**src/rtl/uart_packetizer.sv**
```systemverilog
// Frames a payload byte stream as header, length, payload, XOR checksum and
// buffers the framed bytes in a first-word-fall-through FIFO for uart_tx.
//
// state     | meaning
// ----------+--------------------------------------------------------------
// S_IDLE    | waiting for i_pkt_start; zero length flags o_len_error
// S_HEADER  | pushing HEADER_BYTE once the FIFO has room
// S_LENGTH  | pushing the latched length byte; checksum seeded with it
// S_PAYLOAD | accepting payload bytes until the remaining count runs out
// S_CHECKSUM| pushing the accumulated checksum, then back to idle
module uart_packetizer #(
  parameter int         FIFO_DEPTH  = 16,
  parameter logic [7:0] HEADER_BYTE = 8'hA5
) (
  input  logic       i_clk,
  input  logic       i_rst_n,
  input  logic       i_pkt_start,
  input  logic [7:0] i_pkt_len,
  input  logic [7:0] i_data_in,
  input  logic       i_data_valid,
  output logic       o_data_ready,
  output logic       o_pkt_busy,
  output logic       o_pkt_done,
  output logic       o_len_error,
  input  logic       i_fifo_read,
  output logic       o_fifo_empty,
  output logic       o_fifo_full,
  output logic [7:0] o_fifo_data_out
);

  localparam int AW = (FIFO_DEPTH > 2) ? $clog2(FIFO_DEPTH) : 1;
  localparam int CW = $clog2(FIFO_DEPTH + 1);
  localparam logic [CW-1:0] FULL_CNT = CW'(FIFO_DEPTH);

  typedef enum logic [2:0] {
    S_IDLE,
    S_HEADER,
    S_LENGTH,
    S_PAYLOAD,
    S_CHECKSUM
  } state_t;

  state_t          r_state;
  state_t          w_state_nxt;
  logic [7:0]      r_len;
  logic [7:0]      r_remaining;
  logic [7:0]      r_csum;
  logic            r_pkt_done;
  logic            r_len_error;
  logic [7:0]      r_mem [FIFO_DEPTH];
  logic [AW-1:0]   r_wr_ptr;
  logic [AW-1:0]   r_rd_ptr;
  logic [CW-1:0]   r_count;

  logic            w_full;
  logic            w_empty;
  logic            w_push;
  logic            w_pop;
  logic [7:0]      w_push_data;
  logic            w_data_ready;
  logic            w_accept;
  logic            w_len_err;
  logic            w_done;

  assign w_full  = (r_count == FULL_CNT);
  assign w_empty = (r_count == '0);
  assign w_pop   = i_fifo_read && !w_empty;

  always_ff @(posedge i_clk or negedge i_rst_n) begin
    if (!i_rst_n) r_state <= S_IDLE;
    else          r_state <= w_state_nxt;
  end

  always_comb begin
    w_state_nxt  = r_state;
    w_push       = 1'b0;
    w_push_data  = 8'h00;
    w_data_ready = 1'b0;
    w_accept     = 1'b0;
    w_len_err    = 1'b0;
    w_done       = 1'b0;
    case (r_state)
      S_IDLE: begin
        if (i_pkt_start) begin
          if (i_pkt_len != 8'd0) begin
            w_accept    = 1'b1;
            w_state_nxt = S_HEADER;
          end else begin
            w_len_err = 1'b1;
          end
        end
      end
      S_HEADER: begin
        if (!w_full) begin
          w_push      = 1'b1;
          w_push_data = HEADER_BYTE;
          w_state_nxt = S_LENGTH;
        end
      end
      S_LENGTH: begin
        if (!w_full) begin
          w_push      = 1'b1;
          w_push_data = r_len;
          w_state_nxt = S_PAYLOAD;
        end
      end
      S_PAYLOAD: begin
        w_data_ready = !w_full;
        if (i_data_valid && !w_full) begin
          w_push      = 1'b1;
          w_push_data = i_data_in;
          if (r_remaining == 8'd1) w_state_nxt = S_CHECKSUM;
        end
      end
      S_CHECKSUM: begin
        if (!w_full) begin
          w_push      = 1'b1;
          w_push_data = r_csum;
          w_done      = 1'b1;
          w_state_nxt = S_IDLE;
        end
      end
      default: w_state_nxt = S_IDLE;
    endcase
  end

  always_ff @(posedge i_clk or negedge i_rst_n) begin
    if (!i_rst_n) begin
      r_len       <= 8'd0;
      r_remaining <= 8'd0;
      r_csum      <= 8'd0;
      r_pkt_done  <= 1'b0;
      r_len_error <= 1'b0;
    end else begin
      r_pkt_done  <= w_done;
      r_len_error <= w_len_err;
      if (w_accept) begin
        r_len       <= i_pkt_len;
        r_remaining <= i_pkt_len;
      end
      if (w_push && r_state == S_LENGTH) r_csum <= r_len;
      if (w_push && r_state == S_PAYLOAD) begin
        r_csum      <= r_csum ^ i_data_in;
        r_remaining <= r_remaining - 8'd1;
      end
    end
  end

  // Storage is deliberately not reset; the pointers and count define validity.
  always_ff @(posedge i_clk) begin
    if (w_push) r_mem[r_wr_ptr] <= w_push_data;
  end

  always_ff @(posedge i_clk or negedge i_rst_n) begin
    if (!i_rst_n) begin
      r_wr_ptr <= '0;
      r_rd_ptr <= '0;
      r_count  <= '0;
    end else begin
      if (w_push) r_wr_ptr <= r_wr_ptr + AW'(1);
      if (w_pop)  r_rd_ptr <= r_rd_ptr + AW'(1);
      case ({w_push, w_pop})
        2'b10:   r_count <= r_count + CW'(1);
        2'b01:   r_count <= r_count - CW'(1);
        default: r_count <= r_count;
      endcase
    end
  end

  assign o_data_ready    = w_data_ready;
  assign o_pkt_busy      = (r_state != S_IDLE);
  assign o_pkt_done      = r_pkt_done;
  assign o_len_error     = r_len_error;
  assign o_fifo_empty    = w_empty;
  assign o_fifo_full     = w_full;
  assign o_fifo_data_out = r_mem[r_rd_ptr];

endmodule
```
**config.mk**
```make
export PLATFORM = asap7
export DESIGN_NAME = uart_packetizer
export DESIGN_NICKNAME = d
export VERILOG_FILES = /design/src/rtl/uart_packetizer.sv
export SDC_FILE = /design/constraint.sdc
export NUM_CORES = 1
export LEC_CHECK = 0
export ABC_AREA = 0
export BUFFER_PORTS_ARGS = -buffer_cell BUFx2_ASAP7_75t_R
export CAP_MARGIN = 20
export CELL_PAD_IN_SITES_DETAIL_PLACEMENT = 1
export CELL_PAD_IN_SITES_GLOBAL_PLACEMENT = 2
export CORE_ASPECT_RATIO = 1.1
export CORE_UTILIZATION = 45
export CORNER = TC
export DETAILED_ROUTE_END_ITERATION = 10
export HOLD_SLACK_MARGIN = 10.0
export PLACE_DENSITY = 0.89
export SLEW_MARGIN = 25
export SYNTH_ARGS = -nofsm -noshare
export SYNTH_HDL_FRONTEND = slang
export SYNTH_SLANG_ARGS = --single-unit
export TNS_END_PERCENT = 1
```
**constraint.sdc**
```tcl
# times in ps, capacitances in fF
create_clock -name i_clk -period 1025 [get_ports i_clk]
set_input_delay 51.25 -clock i_clk [delete_from_list [all_inputs] [get_ports i_clk]]
set_output_delay 51.25 -clock i_clk [all_outputs]
set_load 0.5 [all_outputs]
```
==> results.yml, run 1 <==
run_status:
  status: "finished, final reports clean"
timing:
  setup_violations: 0
  timing.hold.ws_ps: 7.14
  fin_skew_ps: 7.53
  period_minus_slack_ps: 561
  worstMarginPinSlew_ps: 246
  finalMaxSlewViolations: 0
  max_freq_mhz: 1780
  maxSlewHeadroom: 0.232
  rsz0062_at_grt: "no"
  period_share: 0.548
  finalHoldViolCount: 0
  fin_tns_setup_ps: 0
cells_and_area:
  stdcell_count: 1206
  diodes: 0
  layout_commonest_cell: "NAND2x1"
  area_growth_pct: 5.34
  final_layout_size_suffix_gt1_frac: 0.311
  final_cell_mix: "133 x NAND2x1, 128 x DFFHQNx1, 126 x OA21x2, 118 x AO21x1, 104 x INVx1"
  utilization: 0.481
  final_nets: 1084
global_route:
  grt_pass1_wl_um: 4500
  grt_usage: 0.0948
  grt_max_degree: 100
  first_global_vias: 8461
  grt-ovfl-total: 0
synth:
  ys_seq_area_frac: 0.401
  async_reset_ff_frac: 0.247
  synth.largest_area_cell: "DFFHQNx1"
  postSynthAreaPerCell_um2: 0.130
  synth.area.top_cells: "DFFHQNx1 28%, DFFASRHQNx1 12%, OA21x2 9.7%"
  synth_top_area_share: 0.281
  ys.flop_type: "DFFHQNx1"
  syn_inst: 1020
  ys_seq_elements: 170
  yosysWarnings: 1
  synth_cell_types: 37
  syn-cell-area_um2: 133
worst_setup_path:
  rrSetupSlack_ps: 522
  reg2reg_from: "r_state[0]"
  cp-end-kind: "output pin"
  cp.arrival_ps: 510
  critPathMaxFanout: 26
  r2r-end: "r_remaining[0]"
  reg2reg_depth: 5
  crit_type: "register to output pin"
  worst-endpoint-required_ps: 974
  start_kind: "register"
place:
  dpl.hpwl_um: 1910
  portBuffers: 34
  place_congestion: 0.555
  placedCellCount: 1147
clock_network:
  clk_path_buf_depth: 2
  cts.sinks: 170
  clock_latency_ps: 88
  htreeDepth: 4
  tritoncts: "done"
  cts_buffers: 17
  cts_resized: 0
  cts_root_buf: "BUFx4"
  clk_pin_slew_worst_paths_ps: 17
die:
  fp.dieW_um: 18.4
  core_region_area_um2: 291
  die_area_um2: 368
  die_y_um: 20.0
  initial_core_util: 0.456
  ioPinCount: 35
  num_rows: 66
routing:
  vias_per_cell: 7.54
  drcViolationCount: 0
  totalWireLength_um: 2870
  vias: 9089
  avgRoutedWirePerCell_um: 2.38
  drt_first_pass_iters: 4
  dr.first_iter.drc_count: 228
  postRouteAntennaNets: 0
power:
  leakage_uw: 0.105
  vdd_drop_max_mv: 2.80
  cellPowerDensity_mw_per_mm2: 8820
run:
  max_cap_viol_count: 0
min_path:
  hold_path.class: "input pin to asynchronous set/reset pin"
-- flip-flops by register name, indices dropped and copies added, names as in the netlist --
signal	flops
o_len_error	1
r_state	3
r_remaining	8
r_len	8
o_pkt_done	1
r_mem	128
r_csum	8
r_rd_ptr	4
r_count	5
r_wr_ptr	4
-- timing repair --
| action | 4_1_cts | 5_1_grt |
|---|---|---|
| setup buffers | 0 | 0 |
| hold buffers | 27 | 0 |
| endpoints found under the setup margin | 0 | 0 |
| endpoints found under the hold margin | 67 | 0 |
-- stage by stage --
stage	setup WS [ps]	instance area (µm²)	total power, µW
4_1_cts	463	140	1230
3_3_place_gp	544	132	1050
3_5_place_dp	536	132	1060
6_report	464	140	1230
5_1_grt	440	140	1280
2_1_floorplan	650	134	1000
-- cell type report --
class                      instances  area, µm²
tie                               42       1.84
inverter                         107       4.72
clock inverter                     6      0.539
fill                            1959        151
timing repair buffer              63       4.68
multi-input combinational        660       65.8
clock buffer                      26       5.04
sequential                       170       53.2
tap                              132       3.85
-- how the worst max path moves through the flow --
| stage | to | startpoint | slack (ps) |
|---|---|---|---|
| after floorplan | r_count[3] | r_count[2] | 650 |
| after global placement | r_remaining[0] | r_state[0] | 544 |
| after detailed placement | r_remaining[0] | r_state[0] | 536 |
| after CTS | o_fifo_data_out[1] | r_rd_ptr[2] | 463 |
| after global routing | o_fifo_data_out[6] | r_rd_ptr[2] | 440 |
| final | o_fifo_data_out[6] | r_rd_ptr[2] | 464 |
-- routing by layer --
metal	GRT usage	wire length, µm	share of wire	vias to the layer above
M1	-	-	-	3510
M2	0.218	1190	0.41	5242
M3	0.203	1500	0.52	306
M4	0.0195	139	0.048	31
M5	0.0173	37	0.013	0
M6	0	0	0	0
M7	0	0	0	-
-- worst max-delay path: stages, from the launching register on --
cell         delay [ps]
DFFASRHQNx1         148
INVx1               107
OA211x2              76
OR3x1                30
AND3x1               19
AO21x1               21
BUFx2                19
-- cell usage after synthesis (8+ instances only) --
| master | n |
|---|---|
| OR2x2 | 11 |
| INVx1 | 104 |
| BUFx3 | 22 |
| OA21x2 | 126 |
| XNOR2x2 | 9 |
| OAI21x1 | 33 |
| OA211x2 | 60 |
| BUFx12f | 8 |
| AND2x2 | 25 |
| AOI21x1 | 20 |
| AO21x1 | 118 |
| AND3x1 | 23 |
| BUFx6f | 12 |
| DFFHQNx1 | 128 |
| OR4x1 | 11 |
| AO32x1 | 8 |
| AND4x1 | 18 |
| OR3x1 | 33 |
| DFFASRHQNx1 | 42 |
| NOR2x1 | 10 |
| NAND2x1 | 133 |
| BUFx2 | 37 |
-- power by group --
| group | switching [µW] | total (µW) | internal [µW] | leakage [µW] |
|---|---|---|---|---|
| logic | 290 | 601 | 311 | 0.0605 |
| clock network | 77.4 | 181 | 103 | 0.00809 |
| registers | 80.2 | 450 | 370 | 0.0365 |
-- kinds of logic (layout without fill, tap and decap cells) --
logic type               count (synthesis)  count (layout)  share of synthesized area
flip-flops                             170             170                      0.401
XOR/XNOR                                 9               9                     0.0109
AND/OR/NAND/NOR                        270             270                      0.186
adder cells (fa/ha/maj)                  2               2                    0.00308
AO/OA/AOI/OAI                          379             379                      0.296
buffers and inverters                  189             202                      0.102
other                                    1              42                   0.000330
Power figures use the tool's default switching activity.
==> run 2: changes to the inputs <==
- ABC_AREA: 0 -> 1
- CORE_UTILIZATION: 45 -> 38
- PLACE_DENSITY: 0.89 -> 0.8
- clock period: 1025 -> 465 ps (I/O delays scaled with it)
==> run 2 against run 1 <==
Compared with the run above:
- global-route usage shrank 1.0 points
- design area grew 14%
- count of clock-buffer cells in the layout shrank 4
- sequential share of layout area shrank 4.7 points
- largest cell class unchanged
- die area grew 26%
- final cell count grew 13%
==> results.yml, run 2 <==
routing:
  drcViolationCount: 0
  dr.first_iter.drc_count: 161
  totalWireLength_um: 3160
  vias_per_cell: 7.09
  avgRoutedWirePerCell_um: 2.33
  postRouteAntennaNets: 0
  vias: 9640
  drt_first_pass_iters: 4
cells_and_area:
  fillCellCount: 2326
  stdcell_area_um2: 160
  diodes: 0
  stdcell_count: 1359
  final_nets: 1219
  regMostFlops: "r_mem"
  final_layout_size_suffix_gt1_frac: 0.189
  layout_commonest_cell: "OAI21x1"
  final_cell_mix: "178 x OAI21x1, 145 x INVx1, 139 x NAND2x1, 128 x DFFHQNx1, 113 x AO21x1"
  area_growth_pct: 9.89
  largest_reg_flops: 128
place:
  placedCellCount: 1275
  place_congestion: 0.549
  portBuffers: 34
  dpl-instance-area_um2: 150
  dpl.hpwl_um: 2140
synth:
  ys_seq_elements: 170
  yosysWarnings: 1
  synth_common_cells: "178 x OAI21x1, 145 x INVx1, 139 x NAND2x1"
  syn-cell-area_um2: 145
  ys_seq_area_frac: 0.367
  synth.largest_area_cell: "DFFHQNx1"
  postSynthAreaPerCell_um2: 0.133
  ys.flop_type: "DFFHQNx1"
  synth_most_common_cell: "OAI21x1"
  async_reset_ff_frac: 0.247
  syn_inst: 1095
  synth_top_area_share: 0.257
  synth.area.top_cells: "DFFHQNx1 26%, OAI21x1 14%, DFFASRHQNx1 11%"
  synth_cell_types: 36
timing:
  period_minus_slack_ps: 438
  maxSlewHeadroom: 0.318
  period_share: 0.943
  setup_violations: 0
  fin_tns_setup_ps: 0
  timing.hold.ws_ps: 13.4
  max_freq_mhz: 2280
  fin_skew_ps: 5.90
  rsz0062_at_grt: "no"
  finalMaxSlewViolations: 0
  worstMarginPinSlew_ps: 218
  finalHoldViolCount: 0
die:
  num_rows: 75
  core_region_area_um2: 376
  die_y_um: 22.5
  fp.dieW_um: 20.6
  initial_core_util: 0.386
  ioPinCount: 35
  die_area_um2: 465
power:
  vdd_drop_max_mv: 4.96
  leakage_uw: 0.119
  switching_power_uw: 1320
  p_int_uw: 1520
  pwr-share-comb: 0.546
  pwr-share-seq: 0.307
  swShare: 0.465
  clkPwrFrac: 0.147
  cellPowerDensity_mw_per_mm2: 17800
worst_setup_path:
  cpPeakStageDelay_ps: 105
  crit_family: "simple AND/OR/NAND/NOR gates"
  path_cells: "NAND3x1, NAND2x1, OAI21x1, NAND2x2, NOR2x1, FAx1, INVx1, FAx1, INVx1, NAND3x1, AOI21x1, NOR2x1"
  slowest_stage: "DFFASRHQNx1"
  cp.arrival_ps: 505
  worst-endpoint-required_ps: 531
  cp-end-kind: "register"
  crit_path_start: "r_state[2]"
  reg2reg_from: "r_state[2]"
  cp.buffers_inverters: 2
  rrSetupSlack_ps: 27
  critPathMaxFanout: 6
  start_kind: "register"
  crit_type: "register to register"
global_route:
  grt_max_degree: 43
  first_global_vias: 9194
  grt-ovfl-total: 0
  grt_pass1_wl_um: 4950
  grt_usage: 0.0844
min_path:
  hold_start: "i_data_valid"
  hold_path.class: "input pin to register"
clock_network:
  cts_resized: 0
  htreeDepth: 4
  cts.sinks: 170
  cts_buffers: 17
  clk_pin_slew_worst_paths_ps: 19
  clock_latency_ps: 87
  tritoncts: "done"
  clk_path_buf_depth: 2
  post-cts-setup-buffers: 0
  cts_root_buf: "BUFx4"
run_status:
  status: "finished, final reports clean"
run:
  max_cap_viol_count: 0
run 2: worst reg2reg max path: cells and delay by family, from the launching register on:
kind,cells,stage delay (ps)
fa+ha+maj,2,76
flops,1,105
compound gates,2,34
simple gates,6,149
buf+inv,2,54
run 2: final timing paths:
kind | depth (start not counted) | to
max | 12 | r_count[3]
min | 5 | r_csum[0]
max reg2reg | 12 | r_count[3]
min reg2reg | 3 | r_mem[2][0]
max in group asynchronous | 4 | r_rd_ptr[0]
min in group asynchronous | 4 | r_remaining[1]
run 2: cell type report:
class                           count  area [µm²]  area share
Clock buffer                       22        4.77      0.0299
Clock inverter                     10        1.31     0.00822
Sequential cell                   170        53.2       0.334
Multi-Input combinational cell    695        78.1       0.489
Tie cell                           42        1.84      0.0115
Timing Repair Buffer              116        9.07      0.0568
Inverter                          154        6.93      0.0434
Tap cell                          150        4.37      0.0274
run 2: kinds of logic after synthesis:
kind of cell,after synthesis,share of synthesized area
XOR/XNOR,17,0.0188
flip-flops,170,0.367
AO/OA/AOI/OAI,375,0.290
adder cells (fa/ha/maj),2,0.00281
AND/OR/NAND/NOR,301,0.226
buffers and inverters,229,0.0956
other,1,0.000301
run 2: power by group through the flow:
| stage | registers (µW) | clock network, µW | logic (µW) |
|---|---|---|---|
| detailed placement | 891 | 0 | 1540 |
| global route | 884 | 435 | 1640 |
| finish | 873 | 418 | 1550 |
| floorplan | 867 | 0 | 1400 |
| CTS | 874 | 423 | 1570 |
| global placement | 888 | 0 | 1530 |
run 2: layer usage:
metal  routed length, µm  track usage  vias to the layer above
M2                  1340        0.194                     5607
M3                  1670        0.183                      246
M5                    31       0.0143                        0
M7                     0            0                        -
M6                     0            0                        0
M1                     -            -                     3760
M4                   125       0.0162                       27
run 2: repair_timing:
item	4_1_cts	5_1_grt
endpoints found under the setup margin	0	0
hold buffers	52	0
hold endpoints to repair	71	0
run 2: metrics by stage:
step,worst slack [ps],util,power (µW)
global placement,35.7,0.398,2420
finish,26.6,0.424,2850
CTS,24.6,0.424,2870
global route,6.08,0.424,2960
floorplan,12.4,-,2270
detailed placement,30.2,0.398,2430
==> run 3: changes to the inputs <==
- BUFFER_PORTS_ARGS: -buffer_cell BUFx2_ASAP7_75t_R -> -buffer_cell BUFx4_ASAP7_75t_R
- HOLD_SLACK_MARGIN: 10.0 -> default
==> run 3 against run 2 <==
Compared with the run above:
- via count is 0.28% lower
- first-iteration DRC count is 2.5% lower
- critical path depth is 5 lower
- non-clock buffer count is 22 lower
- sequential share of layout area is 0.20 points higher
- design area is 0.59% lower
- combinational power hardly changed
- maximum frequency is 1.1% lower
- sequential power hardly changed
- routed wire length is 0.82% higher
- critical path type is now register to output pin
==> results.yml, run 3 (synthesis results as in run 2) <==
cells_and_area:
  area_growth_pct: 9.23
  regMostFlops: "r_mem"
  final_layout_size_suffix_gt1_frac: 0.174
  layout_commonest_cell: "OAI21x1"
  diodes: 0
  final_cell_mix: "178 x OAI21x1, 145 x INVx1, 139 x NAND2x1, 128 x DFFHQNx1, 113 x AO21x1"
  largest_reg_flops: 128
  utilization: 0.422
  final_nets: 1197
die:
  core_region_area_um2: 376
  die_y_um: 22.5
  initial_core_util: 0.386
  num_rows: 75
  ioPinCount: 35
  fp.dieW_um: 20.6
  die_area_um2: 465
routing:
  postRouteAntennaNets: 0
  vias_per_cell: 7.19
  totalWireLength_um: 3190
  avgRoutedWirePerCell_um: 2.39
  drcViolationCount: 0
  vias: 9613
  drt_first_pass_iters: 4
  dr.first_iter.drc_count: 157
timing:
  setup_slack_ps: 21.9
  worstMarginPinSlew_ps: 222
  fin_tns_setup_ps: 0
  rsz0062_at_grt: "no"
  max_freq_mhz: 2260
  fin_skew_ps: 6.52
  maxSlewHeadroom: 0.305
  finalMaxSlewViolations: 0
  period_share: 0.953
  setup_violations: 0
  period_minus_slack_ps: 443
  finalHoldViolCount: 0
worst_setup_path:
  r2r-end: "r_count[3]"
  reg2reg_depth: 12
  critPathMaxFanout: 22
  crit_family: "buffers and inverters"
  start_kind: "register"
  cp-end-kind: "output pin"
  cp.buffers_inverters: 2
  reg2reg_from: "r_state[2]"
  cp.arrival_ps: 420
  path_cells: "INVx1, AO21x1, AO21x1, AO21x1, AO21x1, OAI21x1, BUFx4"
  cpPeakStageDelay_ps: 97
  critPathMostFrequentCell: "AO21x1"
  slowest_stage: "INVx1"
  worst-endpoint-required_ps: 442
  rrSetupSlack_ps: 27
  crit_type: "register to output pin"
power:
  swShare: 0.469
  pwr-share-comb: 0.554
  clkPwrFrac: 0.136
  leakage_uw: 0.118
  switching_power_uw: 1320
  cellPowerDensity_mw_per_mm2: 17800
  pwr-share-seq: 0.311
  p_int_uw: 1500
  vdd_drop_max_mv: 5.76
place:
  dpl.hpwl_um: 2150
  pre_cts_slack_ps: 28.8
  place_congestion: 0.555
  portBuffers: 34
run:
  max_cap_viol_count: 0
global_route:
  grt_pass1_wl_um: 4920
  grt_usage: 0.0846
  grt_max_degree: 43
  grt-ovfl-total: 0
  first_global_vias: 9047
clock_network:
  cts.sinks: 170
  clk_pin_slew_worst_paths_ps: 19
  clock_latency_ps: 89
  cts_root_buf: "BUFx4"
  post-cts-setup-buffers: 0
  clk_path_buf_depth: 2
  cts_buffers: 17
  htreeDepth: 4
  tritoncts: "done"
run_status:
  status: "finished, final reports clean"
min_path:
  hold_path.class: "input pin to asynchronous set/reset pin"
[run 3: worst max path at each step]
stage,from,end,slack [ps],cells past startpoint
after detailed placement,r_state[2],r_count[3],29,12
after floorplan,r_count[3],r_count[3],12,14
final,r_rd_ptr[1],o_fifo_data_out[3],22,7
after global placement,r_state[2],r_count[3],37,12
after CTS,r_rd_ptr[1],o_fifo_data_out[3],19,7
after global routing,r_rd_ptr[1],o_fifo_data_out[3],4,7
[run 3: power groups by stage]
stage / registers (µW) / logic [µW] / clock network [µW]
after detailed placement: 894 / 1560 / 0
after CTS: 877 / 1570 / 387
final: 876 / 1560 / 382
after global placement: 892 / 1550 / 0
after floorplan: 867 / 1400 / 0
after global routing: 887 / 1650 / 400
[run 3: routing by layer]
layer  GRT usage  up-vias  routed length (µm)
M7             0        -                   0
M6             0        2                   1
M5        0.0160        3                  38
M4        0.0162       31                 173
M3         0.181      306                1660
M2         0.196     5555                1320
M1             -     3716                   -
[run 3: layout make-up]
| class | count | area, µm² |
|---|---|---|
| tie | 42 | 1.84 |
| inverter | 154 | 6.93 |
| clock inverter | 12 | 1.68 |
| sequential | 170 | 53.2 |
| multi-input combinational | 695 | 78.1 |
| timing repair buffer | 94 | 8.54 |
| clock buffer | 20 | 3.98 |
| fill | 2318 | 217 |
| tap | 150 | 4.37 |
[run 3: timing repair]
action,in CTS,in global routing
hold buffers,27,5
resized for setup,0,0
hold endpoints to repair,69,6
endpoints found under the setup margin,0,0
[run 3: stage by stage]
| stage | total power (µW) | instance area (µm²) | hold WS, ps | instances |
|---|---|---|---|---|
| floorplan | 2270 | 147 | 2.09 | 1136 |
| global placement | 2440 | 151 | 46.4 | 1273 |
| detailed placement | 2460 | 151 | 46.9 | 1273 |
| CTS | 2840 | 158 | 0.0176 | 1332 |
| global route | 2930 | 159 | 1.20 | 1337 |
| finish | 2820 | 159 | 4.37 | 1337 |
[run 3: tightest hold or removal path: stages]
cell	delay [ps]
BUFx2	13
BUFx4	21
BUFx2	78
